$ cat config.mk
export PLATFORM = ihp-sg13g2
export DESIGN_NAME = uart_regfile
export DESIGN_NICKNAME = d
export VERILOG_FILES = /design/src/rtl/uart_regfile.sv
export SDC_FILE = /design/constraint.sdc
export NUM_CORES = 1
export LEC_CHECK = 0
export ABC_AREA = 1
export CAP_MARGIN = 20
export CORE_MARGIN = 25
export CORE_UTILIZATION = 49
export DETAILED_ROUTE_END_ITERATION = 8
export DONT_BUFFER_PORTS = 1
export PLACE_DENSITY = 0.76
export SETUP_SLACK_MARGIN = 0.2
export SYNTH_ARGS = -nofsm -noshare
export SYNTH_HDL_FRONTEND = slang
export SYNTH_SLANG_ARGS = --single-unit
export TNS_END_PERCENT = 5
$ cat constraint.sdc
create_clock -name PCLK -period 3.9 [get_ports PCLK]
set_clock_uncertainty 0.2 [all_clocks]
set_input_delay 0.78 -clock PCLK [delete_from_list [all_inputs] [get_ports PCLK]]
set_output_delay 0.78 -clock PCLK [all_outputs]
set_load 0.05 [all_outputs]
$ cat src/rtl/uart_regfile.sv
// uart_regfile: UART control/status registers with TX and RX byte FIFOs.
// Decodes regif_* access-phase strobes, returns combinational read data and
// streams bytes to/from the UART core.
// Optional feature macro: UART_REGIF_IRQ_EN (IER register and irq output).
module uart_regfile #(
  parameter int          FIFO_DEPTH = 4,
  parameter logic [15:0] BAUD_RST   = 16'd27
) (
  input  logic        PCLK,
  input  logic        PRESETn,
  input  logic        regif_sel,
  input  logic        regif_enable,
  input  logic        regif_write,
  input  logic [7:0]  regif_addr,
  input  logic [31:0] regif_wdata,
  output logic [31:0] regif_rdata,
  output logic        uart_en,
  output logic        parity_en,
  output logic        parity_odd,
  output logic        stop2,
  output logic [15:0] baud_div,
  output logic [7:0]  tx_data,
  output logic        tx_valid,
  input  logic        tx_ready,
  input  logic [7:0]  rx_data,
  input  logic        rx_valid,
  input  logic        rx_frame_err,
  input  logic        rx_parity_err,
  output logic        irq
);

  localparam int PW = (FIFO_DEPTH > 1) ? $clog2(FIFO_DEPTH) : 1;
  localparam int CW = $clog2(FIFO_DEPTH + 1);
  localparam logic [CW-1:0] DEPTH_C = CW'(FIFO_DEPTH);

  localparam logic [5:0] A_CTRL   = 6'h00;
  localparam logic [5:0] A_BAUD   = 6'h01;
  localparam logic [5:0] A_STATUS = 6'h02;
  localparam logic [5:0] A_TXDATA = 6'h03;
  localparam logic [5:0] A_RXDATA = 6'h04;
  localparam logic [5:0] A_IER    = 6'h05;

  logic [3:0]  ctrl_q, ctrl_d;
  logic [15:0] baud_q, baud_d;
  // sticky: [0] rx_overrun, [1] frame_err, [2] parity_err, [3] tx_overflow
  logic [3:0]  sticky_q, sticky_d;

  logic [FIFO_DEPTH-1:0][7:0] tx_mem_q, tx_mem_d, rx_mem_q, rx_mem_d;
  logic [PW-1:0] tx_wp_q, tx_wp_d, tx_rp_q, tx_rp_d;
  logic [PW-1:0] rx_wp_q, rx_wp_d, rx_rp_q, rx_rp_d;
  logic [CW-1:0] tx_count_q, tx_count_d, rx_count_q, rx_count_d;

  logic [5:0] addr_w;
  logic       wr, rd;
  logic       tx_full, tx_empty, rx_full, rx_empty;
  logic       tx_push, tx_pop, tx_push_ok;
  logic       rx_push, rx_pop, rx_push_ok;
  logic [3:0] sticky_set;
  logic       unused_bits;

  assign addr_w      = regif_addr[7:2];
  assign wr          = regif_sel & regif_enable & regif_write;
  assign rd          = regif_sel & regif_enable & ~regif_write;
  assign unused_bits = ^{regif_addr[1:0], regif_wdata[31:16]};

  assign tx_full  = (tx_count_q == DEPTH_C);
  assign tx_empty = (tx_count_q == '0);
  assign rx_full  = (rx_count_q == DEPTH_C);
  assign rx_empty = (rx_count_q == '0);

  assign uart_en    = ctrl_q[0];
  assign parity_en  = ctrl_q[1];
  assign parity_odd = ctrl_q[2];
  assign stop2      = ctrl_q[3];
  assign baud_div   = baud_q;
  assign tx_data    = tx_mem_q[tx_rp_q];
  assign tx_valid   = uart_en & ~tx_empty;

  // A pop on a full FIFO frees the slot the simultaneous push needs; a pop
  // on an empty FIFO cannot happen because both pop qualifiers require data.
  assign tx_push    = wr & (addr_w == A_TXDATA);
  assign tx_pop     = tx_valid & tx_ready;
  assign tx_push_ok = tx_push & (~tx_full | tx_pop);
  assign rx_push    = rx_valid & uart_en;
  assign rx_pop     = rd & (addr_w == A_RXDATA) & ~rx_empty;
  assign rx_push_ok = rx_push & (~rx_full | rx_pop);

  assign sticky_set = {tx_push & tx_full & ~tx_pop,
                       rx_valid & rx_parity_err,
                       rx_valid & rx_frame_err,
                       rx_push & rx_full & ~rx_pop};

  // Control, baud and sticky status register next-state
  always_comb begin
    ctrl_d   = ctrl_q;
    baud_d   = baud_q;
    sticky_d = sticky_q | sticky_set;
    if (wr && addr_w == A_CTRL) ctrl_d = regif_wdata[3:0];
    if (wr && addr_w == A_BAUD) baud_d = (regif_wdata[15:0] == 16'd0) ? 16'd1 : regif_wdata[15:0];
    if (wr && addr_w == A_STATUS) sticky_d = (sticky_q & ~regif_wdata[7:4]) | sticky_set;
  end

  // TX FIFO next-state: circular pointers plus occupancy count
  always_comb begin
    tx_mem_d   = tx_mem_q;
    tx_wp_d    = tx_wp_q;
    tx_rp_d    = tx_rp_q;
    tx_count_d = tx_count_q;
    if (tx_push_ok) begin
      tx_mem_d[tx_wp_q] = regif_wdata[7:0];
      tx_wp_d           = tx_wp_q + PW'(1);
    end
    if (tx_pop) tx_rp_d = tx_rp_q + PW'(1);
    case ({tx_push_ok, tx_pop})
      2'b10:   tx_count_d = tx_count_q + CW'(1);
      2'b01:   tx_count_d = tx_count_q - CW'(1);
      default: tx_count_d = tx_count_q;
    endcase
  end

  // RX FIFO next-state: circular pointers plus occupancy count
  always_comb begin
    rx_mem_d   = rx_mem_q;
    rx_wp_d    = rx_wp_q;
    rx_rp_d    = rx_rp_q;
    rx_count_d = rx_count_q;
    if (rx_push_ok) begin
      rx_mem_d[rx_wp_q] = rx_data;
      rx_wp_d           = rx_wp_q + PW'(1);
    end
    if (rx_pop) rx_rp_d = rx_rp_q + PW'(1);
    case ({rx_push_ok, rx_pop})
      2'b10:   rx_count_d = rx_count_q + CW'(1);
      2'b01:   rx_count_d = rx_count_q - CW'(1);
      default: rx_count_d = rx_count_q;
    endcase
  end

`ifdef UART_REGIF_IRQ_EN
  logic [2:0] ier_q, ier_d;
  logic       err_any;

  assign err_any = |sticky_q;
  assign irq     = |(ier_q & {err_any, tx_empty, ~rx_empty});

  // Interrupt enable register next-state
  always_comb begin
    ier_d = ier_q;
    if (wr && addr_w == A_IER) ier_d = regif_wdata[2:0];
  end

  // Interrupt enable register
  always_ff @(posedge PCLK or negedge PRESETn) begin
    if (!PRESETn) ier_q <= '0;
    else          ier_q <= ier_d;
  end
`else
  assign irq = 1'b0;
`endif

  // Combinational read mux; RXDATA shows the head during the access phase
  always_comb begin
    regif_rdata = '0;
    case (addr_w)
      A_CTRL:   regif_rdata[3:0]  = ctrl_q;
      A_BAUD:   regif_rdata[15:0] = baud_q;
      A_STATUS: regif_rdata[15:0] = {4'(rx_count_q), 4'(tx_count_q), sticky_q,
                                     rx_empty, rx_full, tx_empty, tx_full};
      A_RXDATA: regif_rdata[8:0]  = rx_empty ? 9'd0 : {1'b1, rx_mem_q[rx_rp_q]};
`ifdef UART_REGIF_IRQ_EN
      A_IER:    regif_rdata[2:0]  = ier_q;
`endif
      default:  regif_rdata = '0;
    endcase
  end

  // State registers; reset empties both FIFOs immediately
  always_ff @(posedge PCLK or negedge PRESETn) begin
    if (!PRESETn) begin
      ctrl_q     <= '0;
      baud_q     <= BAUD_RST;
      sticky_q   <= '0;
      tx_mem_q   <= '0;
      tx_wp_q    <= '0;
      tx_rp_q    <= '0;
      tx_count_q <= '0;
      rx_mem_q   <= '0;
      rx_wp_q    <= '0;
      rx_rp_q    <= '0;
      rx_count_q <= '0;
    end else begin
      ctrl_q     <= ctrl_d;
      baud_q     <= baud_d;
      sticky_q   <= sticky_d;
      tx_mem_q   <= tx_mem_d;
      tx_wp_q    <= tx_wp_d;
      tx_rp_q    <= tx_rp_d;
      tx_count_q <= tx_count_d;
      rx_mem_q   <= rx_mem_d;
      rx_wp_q    <= rx_wp_d;
      rx_rp_q    <= rx_rp_d;
      rx_count_q <= rx_count_d;
    end
  end

endmodule

; ---- Word-level counts from Yosys, hierarchy flattened
; Cells that the tools add are included.
[classes]
div_mod_pow = 0
addsub = 8
n_eq_ne = 10
muxes = 18
bitwise = 30
magnitude_cmp = 6
n_shift = 0
n_reduce_logical = 11
multipliers = 0
[op_table]
columns = cell, n
row1 = $bwmux W32, 2
row2 = $bmux W8 S2, 2
row3 = $demux W8 S2, 2
row4 = $mux W8, 4
row5 = $and A1 B1 Y1, 17
row6 = $logic_not A16 Y1, 1
row7 = $mux W16, 1
row8 = $pmux W4 S4, 1
row9 = $pmux W5 S3, 1
row10 = $pmux W7 S2, 1
row11 = $eq A6 B2 Y1 const B, 2
row12 = $lt A2 B3 Y1 const B, 4
row13 = $pmux W3 S2, 2
row14 = $mux W9, 1
row15 = $add A2 B1 Y2 const B, 4
row16 = $or A4 B4 Y4, 2
row17 = $not A1 Y1, 7
row18 = $add A3 B1 Y3 const B, 2
row19 = $eq A3 B3 Y1 const B, 2
row20 = $eq A6 B1 Y1 const B, 1
row21 = $eq A6 B3 Y1 const B, 1
row22 = $logic_not A3 Y1, 2
row23 = $logic_not A6 Y1, 1
row24 = $sub A3 B1 Y3 const B, 2
row25 = other kinds (9), 18
[totals]
ramBits = 0
memories = 0
regBits = 102
latch_bits = 0
input_bits = 57
output_inout_bits = 62
elab_cells = 100
rom_bits = 0

; ---- Logic depth before layout (Yosys ltp)
; Gate-level depths: netlist of the first run.
[logic_depth]
word_depth = 8
depth_mapped = 12
depth_no_buf = 10

; ---- Worst setup path before layout of the first run
; Ideal clock, no wire load.
[synth_timing]
kind = input to output
start = input regif_addr[6]
end = output regif_rdata[11]
arrival_ns = 1.704
t_required_ns = 2.920
path_buffers = 1
setup_slack_ns = 1.216
stages = 6
path_cell_list = nor2_2 > nand4_1 > nor2_2 > buf_1 > inv_1 > nor2b_1
[synth_between]
elab_chain_cells = 2
elab_cells_between_ends = 3
classes_between = 2 x eq/ne / 1 x mux
[synth_rtl]
columns = element, line_no
row1 = start: declaration, 14  ; input logic [7:0] regif_addr,
row2 = $eq A6 B2 Y1 or $eq A6 B1 Y1 (tied branches), 164  ; case (addr_w)
row3 = $pmux W7 S2 *, 164
row4 = end: declaration, 16  ; output logic [31:0] regif_rdata,
; Mark *: on every way between the ends. The rest lies on a longest branch, timed or not.

; ---- Worst setup path in the final report of the first run
[layout_timing]
start = input regif_addr[6]
end = output regif_rdata[3]
[layout_between]
elab_chain_cells = 2
elab_cells_between_ends = 5
classes_between = 3 x eq/ne / 1 x mux / 1 x reduce/logical
[layout_rtl]
columns = element, line_no
row1 = "$eq A6 B3 Y1, or another cell as far along", 164
row2 = $pmux W4 S4 *, 164
; Marks and branches as above.

==> results of run 1 <==
==> power by group <==
part	switching (mW)	internal [mW]	total, mW
Clock	0.268	0.318	0.586
Combinational	0.227	0.0864	0.313
Sequential	0.0641	1.55	1.61
Total	0.558	1.95	2.51
==> stage by stage <==
| step | instances | cell area, µm² | utilization, % |
|---|---|---|---|
| floorplan | 623 | 9450 | - |
| global placement | 609 | 9160 | 49.0 |
| detailed placement | 609 | 9160 | 49.0 |
| CTS | 636 | 9600 | 51.4 |
| global route | 636 | 9600 | 51.4 |
| finish | 636 | 9600 | 51.4 |
==> layout make-up <==
type	instances	area share (%)
Timing Repair Buffer	33	2.49
Inverter	65	3.84
Sequential cell	102	52.0
Clock buffer	17	4.08
Clock inverter	10	0.567
Multi-Input combinational cell	392	35.7
Tie cell	17	1.28
==> flip-flops by register name, summed over array words and instances, names as in the netlist <==
register / count
baud_div: 16
ctrl_q: 4
rx_count_q: 3
rx_mem_q: 32
rx_rp_q: 2
rx_wp_q: 2
sticky_q: 4
tx_count_q: 3
tx_mem_q: 32
tx_rp_q: 2
tx_wp_q: 2
==> synth_stat cells, types with 4 or more instances <==
| cell type | count | area (µm²) |
|---|---|---|
| nand2_1 | 154 | 1120 |
| dfrbpq_1 | 102 | 5000 |
| o21ai_1 | 101 | 916 |
| inv_1 | 59 | 321 |
| a21oi_1 | 34 | 308 |
| buf_1 | 29 | 210 |
| nand3_1 | 21 | 191 |
| a22oi_1 | 17 | 184 |
| nor2_1 | 14 | 102 |
| buf_4 | 11 | 160 |
| xnor2_1 | 11 | 160 |
| nor2b_1 | 8 | 72.6 |
| nand2b_1 | 7 | 63.5 |
| nand4_1 | 7 | 76.2 |
| inv_2 | 5 | 36.3 |
| nor2_2 | 4 | 43.5 |
==> worst max-delay path, stage by stage <==
cell	delay (ns)
nor2_2	0.07
nand4_1	0.20
nor2_2	0.18
buf_1	0.21
a221oi_1	0.13
nand2b_1	0.26
==> cells by family after synthesis <==
logic type | after synthesis | share of synthesized area (%)
mux | 3 | 0.583
compound gates | 154 | 15.4
buf+inv | 112 | 9.68
simple gates | 223 | 18.9
xor+xnor | 12 | 1.87
flops | 102 | 53.5
other cells | 1 | 0.0777
==> worst min-delay path by stage <==
stage | endpoint
finish | tx_mem_q[21]
global route | tx_mem_q[6]
CTS | tx_mem_q[1]
detailed placement | rx_mem_q[19]
global placement | rx_mem_q[0]
floorplan | rx_mem_q[2]
==> per-layer routing <==
metal | routed length (µm) | up-vias | GRT usage [%]
Metal1 | - | 2079 | -
Metal4 | 801 | 2 | 0.310
Metal5 | 12 | - | 0
Metal2 | 10100 | 1946 | 18.3
Metal3 | 8080 | 99 | 10.9
==> run metrics, run 1 <==
status=finished with violations; violated checks=max-fanout violations; fin crit share=between 70% and 80%; Critical path origin=regif_addr[6]; power per cell area=262 nW/µm²; routability cong.=around 0.57; die footprint=35400 µm²; Final HPWL DP=14700 µm; Worst slew margin=between 70% and 80%; TritonCTS Sinks=102; r2r startpoint=ctrl_q[0]; vias per cell=approximately 6.5; Hold Crit Start=tx_mem_q[21]; max-slew violations=0; Worst Hold Slack=0.0900 ns; area of the multi-input gates=3430 µm²; Pleak=approximately 600 nW; count of different cell masters after synthesis=30; CTS root buf=buf_4; max-fanout violation count=1; Final ANT Viol Nets=0; WP data arrival=1.83 ns; PortBufs=0; Slew @ Worst Pin=0.578 ns; final net count=slightly below 700; grt ovf=0; wirelength, routed=~19000 µm; post-place setup slack=1.08 ns; most frequent cells in the layout=154 x nand2_1, 102 x dfrbpq_1, 101 x o21ai_1; DR WL/cell=29.9 µm; FF+latch count, synth=102; DRC viols=0; post-CTS setup buffers=0; boundary pin count=119; via count=4126; RSZ-0062 raised after global routing=false; CP Capture Type=primary output; Most used DFF post-synth=dfrbpq_1; commonest non-fill, non-tap cell in the layout=nand2_1; initial antenna violation count=0; Die W=~190 µm; Total GRT Usage=7.16%; Tot Pwr=2.51 mW; reg-to-reg slack, setup=around 1.9 ns; Die Ht=188 µm; DR pass1 iterations=5; Post-Synthesis Cells=607; class of the worst hold path=reg -> reg; final-report hold violation count=0; FF/Latch Area=around 5000 µm²; final setup violation count=0; 1st-iter DRT viols=about 260; Resized Gates After CTS=0; min cycle time layout=2.81 ns; worst r2r dst=tx_mem_q[12]; Yosys warnings=1; fillers=1094; synthesized area per cell=15.4 µm²; sequential area share after synthesis=53.5%; tap cell count=0; Worst Hold Path Cells=2; WS Path Type=in -> out; CTS buffer count=17; core area=18700 µm²; Max Cap Viol=0; largest net degree at the start of global routing=103; clk buf depth=2; CP max FO=8; Max Fclk=355 MHz; H-tree Lvls=4; Register-to-Register Path Depth=9; Clk pin slew, worst setup/hold paths=0.04 ns; CP required=2.92 ns; CP endpoint=regif_rdata[3]; TNS Setup=0 ns; Hold Buf Count CTS=0; crit start category=input port; Area Overhead vs Synth=2.86%; worst setup margin=1.09 ns; TritonCTS clock tree=built; vias in the first global route=4165; Post-Syn Area=about 9300 µm²; Initial Util=50.0%; Rows=36; first-pass GRT wire length=approximately 29000 µm; Worst-Skew Late Latency=0.34 ns; diode count=0; fraction of layout cells with a size suffix above 1=between 5 and 6%; Worst IR Drop VDD=7.37 mV
Power figures use the tool's default switching activity.
==> run 2: changes to the inputs <==
ABC_AREA = 0   (was 1)
clock period = 3 ns   (was 3.9 ns; I/O delays follow)
==> run 2 against run 1 <==
Net effect: the flow still finishes with violations (max-fanout violations); via count decreased by 25%; register-to-register slack got worse by 0.76 ns; largest power group unchanged; largest cell class unchanged; die area fell by 1.5%; core utilization up 0.74 points.
==> run metrics, run 2 <==
commonest non-fill, non-tap cell in the layout=dfrbpq_1; wirelength, routed=17000 µm; status=finished with violations; clk buf depth=2; DR WL/cell=between 30 and 40 µm; Yosys warnings=1; grt ovf=0; final setup violation count=0; Final Util=52.1%; final-report hold violation count=0; CTS root buf=buf_4; Die W=187 µm; Max Cap Viol=0; Most used DFF post-synth=dfrbpq_1; tap cell count=0; Worst Hold Slack=around 0.09 ns; TritonCTS Sinks=between 100 and 150; Area Overhead vs Synth=2.46%; most frequent cells in the layout=102 x dfrbpq_1, 85 x mux2_1, 33 x inv_1; max-slew violations=0; class of the worst hold path=reg -> reg; Rows=35; boundary pin count=119; WP data arrival=roughly 1.8 ns; Worst IR Drop VDD=3.80 mV; crit start category=input port; post-place setup slack=0.431 ns; r2r startpoint=ctrl_q[0]; Yosys top cell by area=dfrbpq_1; Hold Buf Count CTS=0; Final ANT Viol Nets=0; Hold Crit Start=tx_rp_q[1]; Initial Util=50.9%; count of different cell masters after synthesis=34; Clk pin slew, worst setup/hold paths=0.04 ns; Critical path origin=regif_addr[6]; worst setup margin=0.415 ns; Slew @ Worst Pin=approximately 0.65 ns; fraction of layout cells with a size suffix above 1=between 5 and 6%; first-pass GRT wire length=24900 µm; synthesized area per cell=22.0 µm²; fin crit share=86.2%; top-area cell type share of the netlist area=54.6%; diode count=0; Pleak=roughly 600 nW; initial antenna violation count=0; vias per cell=7.26; sequential area share after synthesis=54.6%; CTS buffer count=17; die footprint=around 35000 µm²; most numerous cell in the Yosys netlist=dfrbpq_1; Post-Synthesis Cells=around 420; min cycle time layout=2.58 ns; vias in the first global route=3237; violated checks=max-fanout violations; H-tree Lvls=4; Register-to-Register Path Depth=5; TritonCTS clock tree=built; main area contributors after synthesis=dfrbpq_1 55%, mux2_1 17%, mux4_1 6.7%; TNS Setup=0 ns; final net count=475; largest net degree at the start of global routing=103; WS Path Type=in -> out; DR pass1 iterations=4; Final HPWL DP=roughly 13000 µm; via count=3091; CP max FO=8; synth cell count leaders=102 x dfrbpq_1, 85 x mux2_1, 40 x buf_1; Die Ht=187 µm; DRC viols=0; post-CTS setup buffers=0; Tot Pwr=between 2 and 3 mW; routability cong.=0.518; Worst slew margin=roughly three quarters; CP Capture Type=primary output; Max Fclk=387 MHz; Total GRT Usage=under 10%; Post-Syn Area=9150 µm²; Worst Hold Path Cells=1; RSZ-0062 raised after global routing=false; Resized Gates After CTS=0; max-fanout violation count=1; 1st-iter DRT viols=roughly 180; PortBufs=0; core area=18000 µm²; CP required=around 2.2 ns; Worst-Skew Late Latency=around 0.34 ns; FF+latch count, synth=102; power per cell area=317 nW/µm²
-- run 2: cell count changes after synthesis, moves of 6 or more --
cell,previous run,this run
inv_1,59,23
o21ai_1,101,15
nor2b_1,8,1
nand2_1,154,19
mux2_1,3,85
nand3_1,21,8
buf_1,29,40
mux4_1,0,16
a21oi_1,34,9
nand2b_1,7,1
-- run 2: logic make-up after synthesis --
logic type | count (synthesis) | share of synthesized area (%)
flops | 102 | 54.6
mux | 101 | 23.5
simple gates | 85 | 8.99
buf+inv | 75 | 6.69
compound gates | 40 | 4.34
xor+xnor | 11 | 1.75
other cells | 1 | 0.0794
-- run 2: through the flow --
| step | cells | instance area, µm² |
|---|---|---|
| after global placement | 399 | 8930 |
| final | 426 | 9370 |
| after CTS | 426 | 9370 |
| after global routing | 426 | 9370 |
| after detailed placement | 399 | 8930 |
| after floorplan | 431 | 9260 |
-- run 2: final timing paths --
kind	end	slack, ns
hold / removal	tx_rp_q[1]	0.09
min in group asynchronous	rx_mem_q[14]	0.17
setup / recovery	regif_rdata[4]	0.42
max in group asynchronous	tx_mem_q[23]	2.37
setup reg to reg	tx_mem_q[4]	1.18
hold reg to reg	tx_rp_q[1]	0.09
-- run 2: critical path, stage by stage --
cell and delay, ns:
or4_1 0.30, nor3_2 0.28, buf_2 0.20, a22oi_1 0.10
o21ai_1 0.06, buf_1 0.23
-- run 2: area by class of cell --
cell class	instances	area, µm²
clock buffer	17	392
multi-input combinational	237	3530
fill	919	8600
tie	17	123
inverter	23	125
sequential	102	5000
clock inverter	10	54.4
timing repair buffer	20	149
-- run 2: report_power, final --
| part | internal, mW | switching [mW] |
|---|---|---|
| logic | 0.108 | 0.0922 |
| registers | 1.96 | 0.0632 |
| clock network | 0.413 | 0.330 |
-- run 2: layer usage --
layer	track usage (%)	up-vias	wire (µm)
Metal1	-	1538	-
Metal2	16.8	1481	8940
Metal3	10.3	68	7400
Metal4	0.0130	4	614
Metal5	0	-	67
==> run 3: changes to the inputs <==
ABC_AREA = 1   (was 0)
GPL_TIMING_DRIVEN = 0   (was default)
==> run 3 against run 2 <==
Net effect: the run still ends with max-fanout violations unresolved; non-clock buffer count grew 50; first-iteration DRC count is 74% higher; sequential power grew 3%; via count is 39% higher; sequential cell count unchanged; final cell count grew 58%; largest power group unchanged.
==> run metrics, run 3 (synthesis gave the netlist of run 1 again) <==
min cycle time layout=2.71 ns; die footprint=between 30000 and 40000 µm²; Final ANT Viol Nets=0; clk buf depth=2; post-CTS setup buffers=0; largest net degree at the start of global routing=a little over 100; fin crit share=90.3%; CP required=2.20 ns; Tot Pwr=3.29 mW; Die W=between 150 and 200 µm; max-fanout violation count=1; H-tree Lvls=4; Final HPWL DP=between 15000 and 20000 µm; max-slew violations=0; Critical-path top delay cell=nor2b_1; r2r startpoint=ctrl_q[0]; slowest cell delay on critical path=0.37 ns; via count=around 4300; Clock Power Share=~23%; wirelength, routed=20500 µm; post-place setup slack=between 0.2 and 0.3 ns; commonest non-fill, non-tap cell in the layout=nand2_1; TritonCTS Sinks=about 100; CTS buffer count=17; DR WL/cell=around 31 µm; Area Overhead vs Synth=7.81%; CTS root buf=buf_4; CP cell instances=nor2_2, nand4_1, nor2_2, buf_1, buf_1, inv_1, nor2b_1; Clk pin slew, worst setup/hold paths=roughly 0.040 ns; PortBufs=0; Comb pwr share=roughly an eighth; RSZ-0062 raised after global routing=true; fillers=1050; Initial Util=50.0%; worst r2r dst=tx_mem_q[25]; power per cell area=327 nW/µm²; 1st-iter DRT viols=305; Post-Layout Cell Count=a little under 700; Register-to-Register Path Depth=10; Power Internal=2.55 mW; core area=18700 µm²; WL Metal2=around 11000 µm; Die Ht=188 µm; CP max FO=8; routability cong.=~0.57; TritonCTS clock tree=built; grt ovf=0; CP endpoint=regif_rdata[15]; DRC viols=0; Worst-Skew Late Latency=~0.34 ns; initial antenna violation count=0; Worst Hold Slack=roughly 0.090 ns; sequential power share=63.5%; vias in the first global route=4325; Total GRT Usage=7.89%; Pleak=between 500 and 600 nW; Hold Buf Count CTS=0; P_sw=around 730 µW; Final Util=53.9%; class of the worst hold path=reg -> reg; first-pass GRT wire length=31700 µm; WS Path Type=in -> out; fraction of layout cells with a size suffix above 1=7.43%; CP Capture Type=primary output; status=finished with violations; most frequent cells in the layout=154 x nand2_1, 102 x dfrbpq_1, 101 x o21ai_1; vias per cell=around 6.4; DR pass1 iterations=5; Inst Count DP=646; placed inst area=9620 µm²; Metal3 routed WL=8910 µm; Critical path origin=regif_addr[6]; final-report hold violation count=0; Max Cap Viol=0; TNS Setup=0 ns; WP data arrival=approximately 1.9 ns; Max Fclk=369 MHz; Worst IR Drop VDD=4.48 mV; violated checks=max-fanout violations; Slew @ Worst Pin=0.573 ns; worst setup margin=0.291 ns; final setup violation count=0; Rows=36; sw frac=22.4%; tap cell count=0; boundary pin count=119; Worst slew margin=77.1%; reg-to-reg slack, setup=1.18 ns; design area=10100 µm²; diode count=0; routed length on Metal4=approximately 990 µm; final net count=722; crit start category=input port
-- run 3: cell types whose count changed in the layout (fill, tap and decap cells not counted), moves of 7 or more --
cell	previous run	this run
a21oi_1	9	34
buf_1	18	52
o21ai_1	15	101
nand2_1	19	154
nor2b_1	1	8
mux4_1	16	0
nand3_1	8	21
buf_4	1	12
mux2_1	85	3
inv_1	33	69
-- run 3: worst max-delay path: cells and delay by family --
kind	cells	cell delay (ns)
simple gates	4	0.87
buf+inv	3	0.43
-- run 3: layout make-up --
type	count	area (µm²)	area share [%]
sequential	102	5000	49.6
multi-input combinational	392	3430	34.1
buffer	47	535	5.32
clock buffer	17	392	3.89
inverter	65	368	3.66
timing repair buffer	23	167	1.66
tie	17	123	1.23
clock inverter	10	54.4	0.541
-- run 3: how the worst min path moves through the flow --
stage | from | to | slack, ns | depth (start not counted)
final | rx_mem_q[3] | rx_mem_q[3] | 0.09 | 2
after global routing | tx_mem_q[21] | tx_mem_q[21] | 0.10 | 2
after CTS | rx_mem_q[3] | rx_mem_q[3] | 0.09 | 2
after detailed placement | rx_mem_q[3] | rx_mem_q[3] | 0.08 | 2
after global placement | rx_mem_q[2] | rx_mem_q[2] | 0.08 | 2
after floorplan | rx_mem_q[2] | rx_mem_q[2] | 0.06 | 2
-- run 3: repair_timing --
item / CTS / global route
endpoints found under the setup margin: 0 / 3
gates resized for setup: 0 / 0
hold endpoints to repair: 0 / 0
-- run 3: routing by layer --
metal / global-route usage, % / up-vias / share of wire, %
Metal5: 0 / - / 0.054
Metal4: 0.198 / 4 / 4.8
Metal3: 12.0 / 126 / 43
Metal2: 20.3 / 2023 / 52
Metal1: - / 2146 / -
-- run 3: power groups by stage --
stage | registers (mW) | clock network [mW] | logic (mW)
finish | 2.09 | 0.761 | 0.438
global route | 2.10 | 0.817 | 0.488
CTS | 2.09 | 0.773 | 0.436
detailed placement | 2.11 | 0 | 0.433
global placement | 2.10 | 0 | 0.405
floorplan | 2.09 | 0 | 0.338
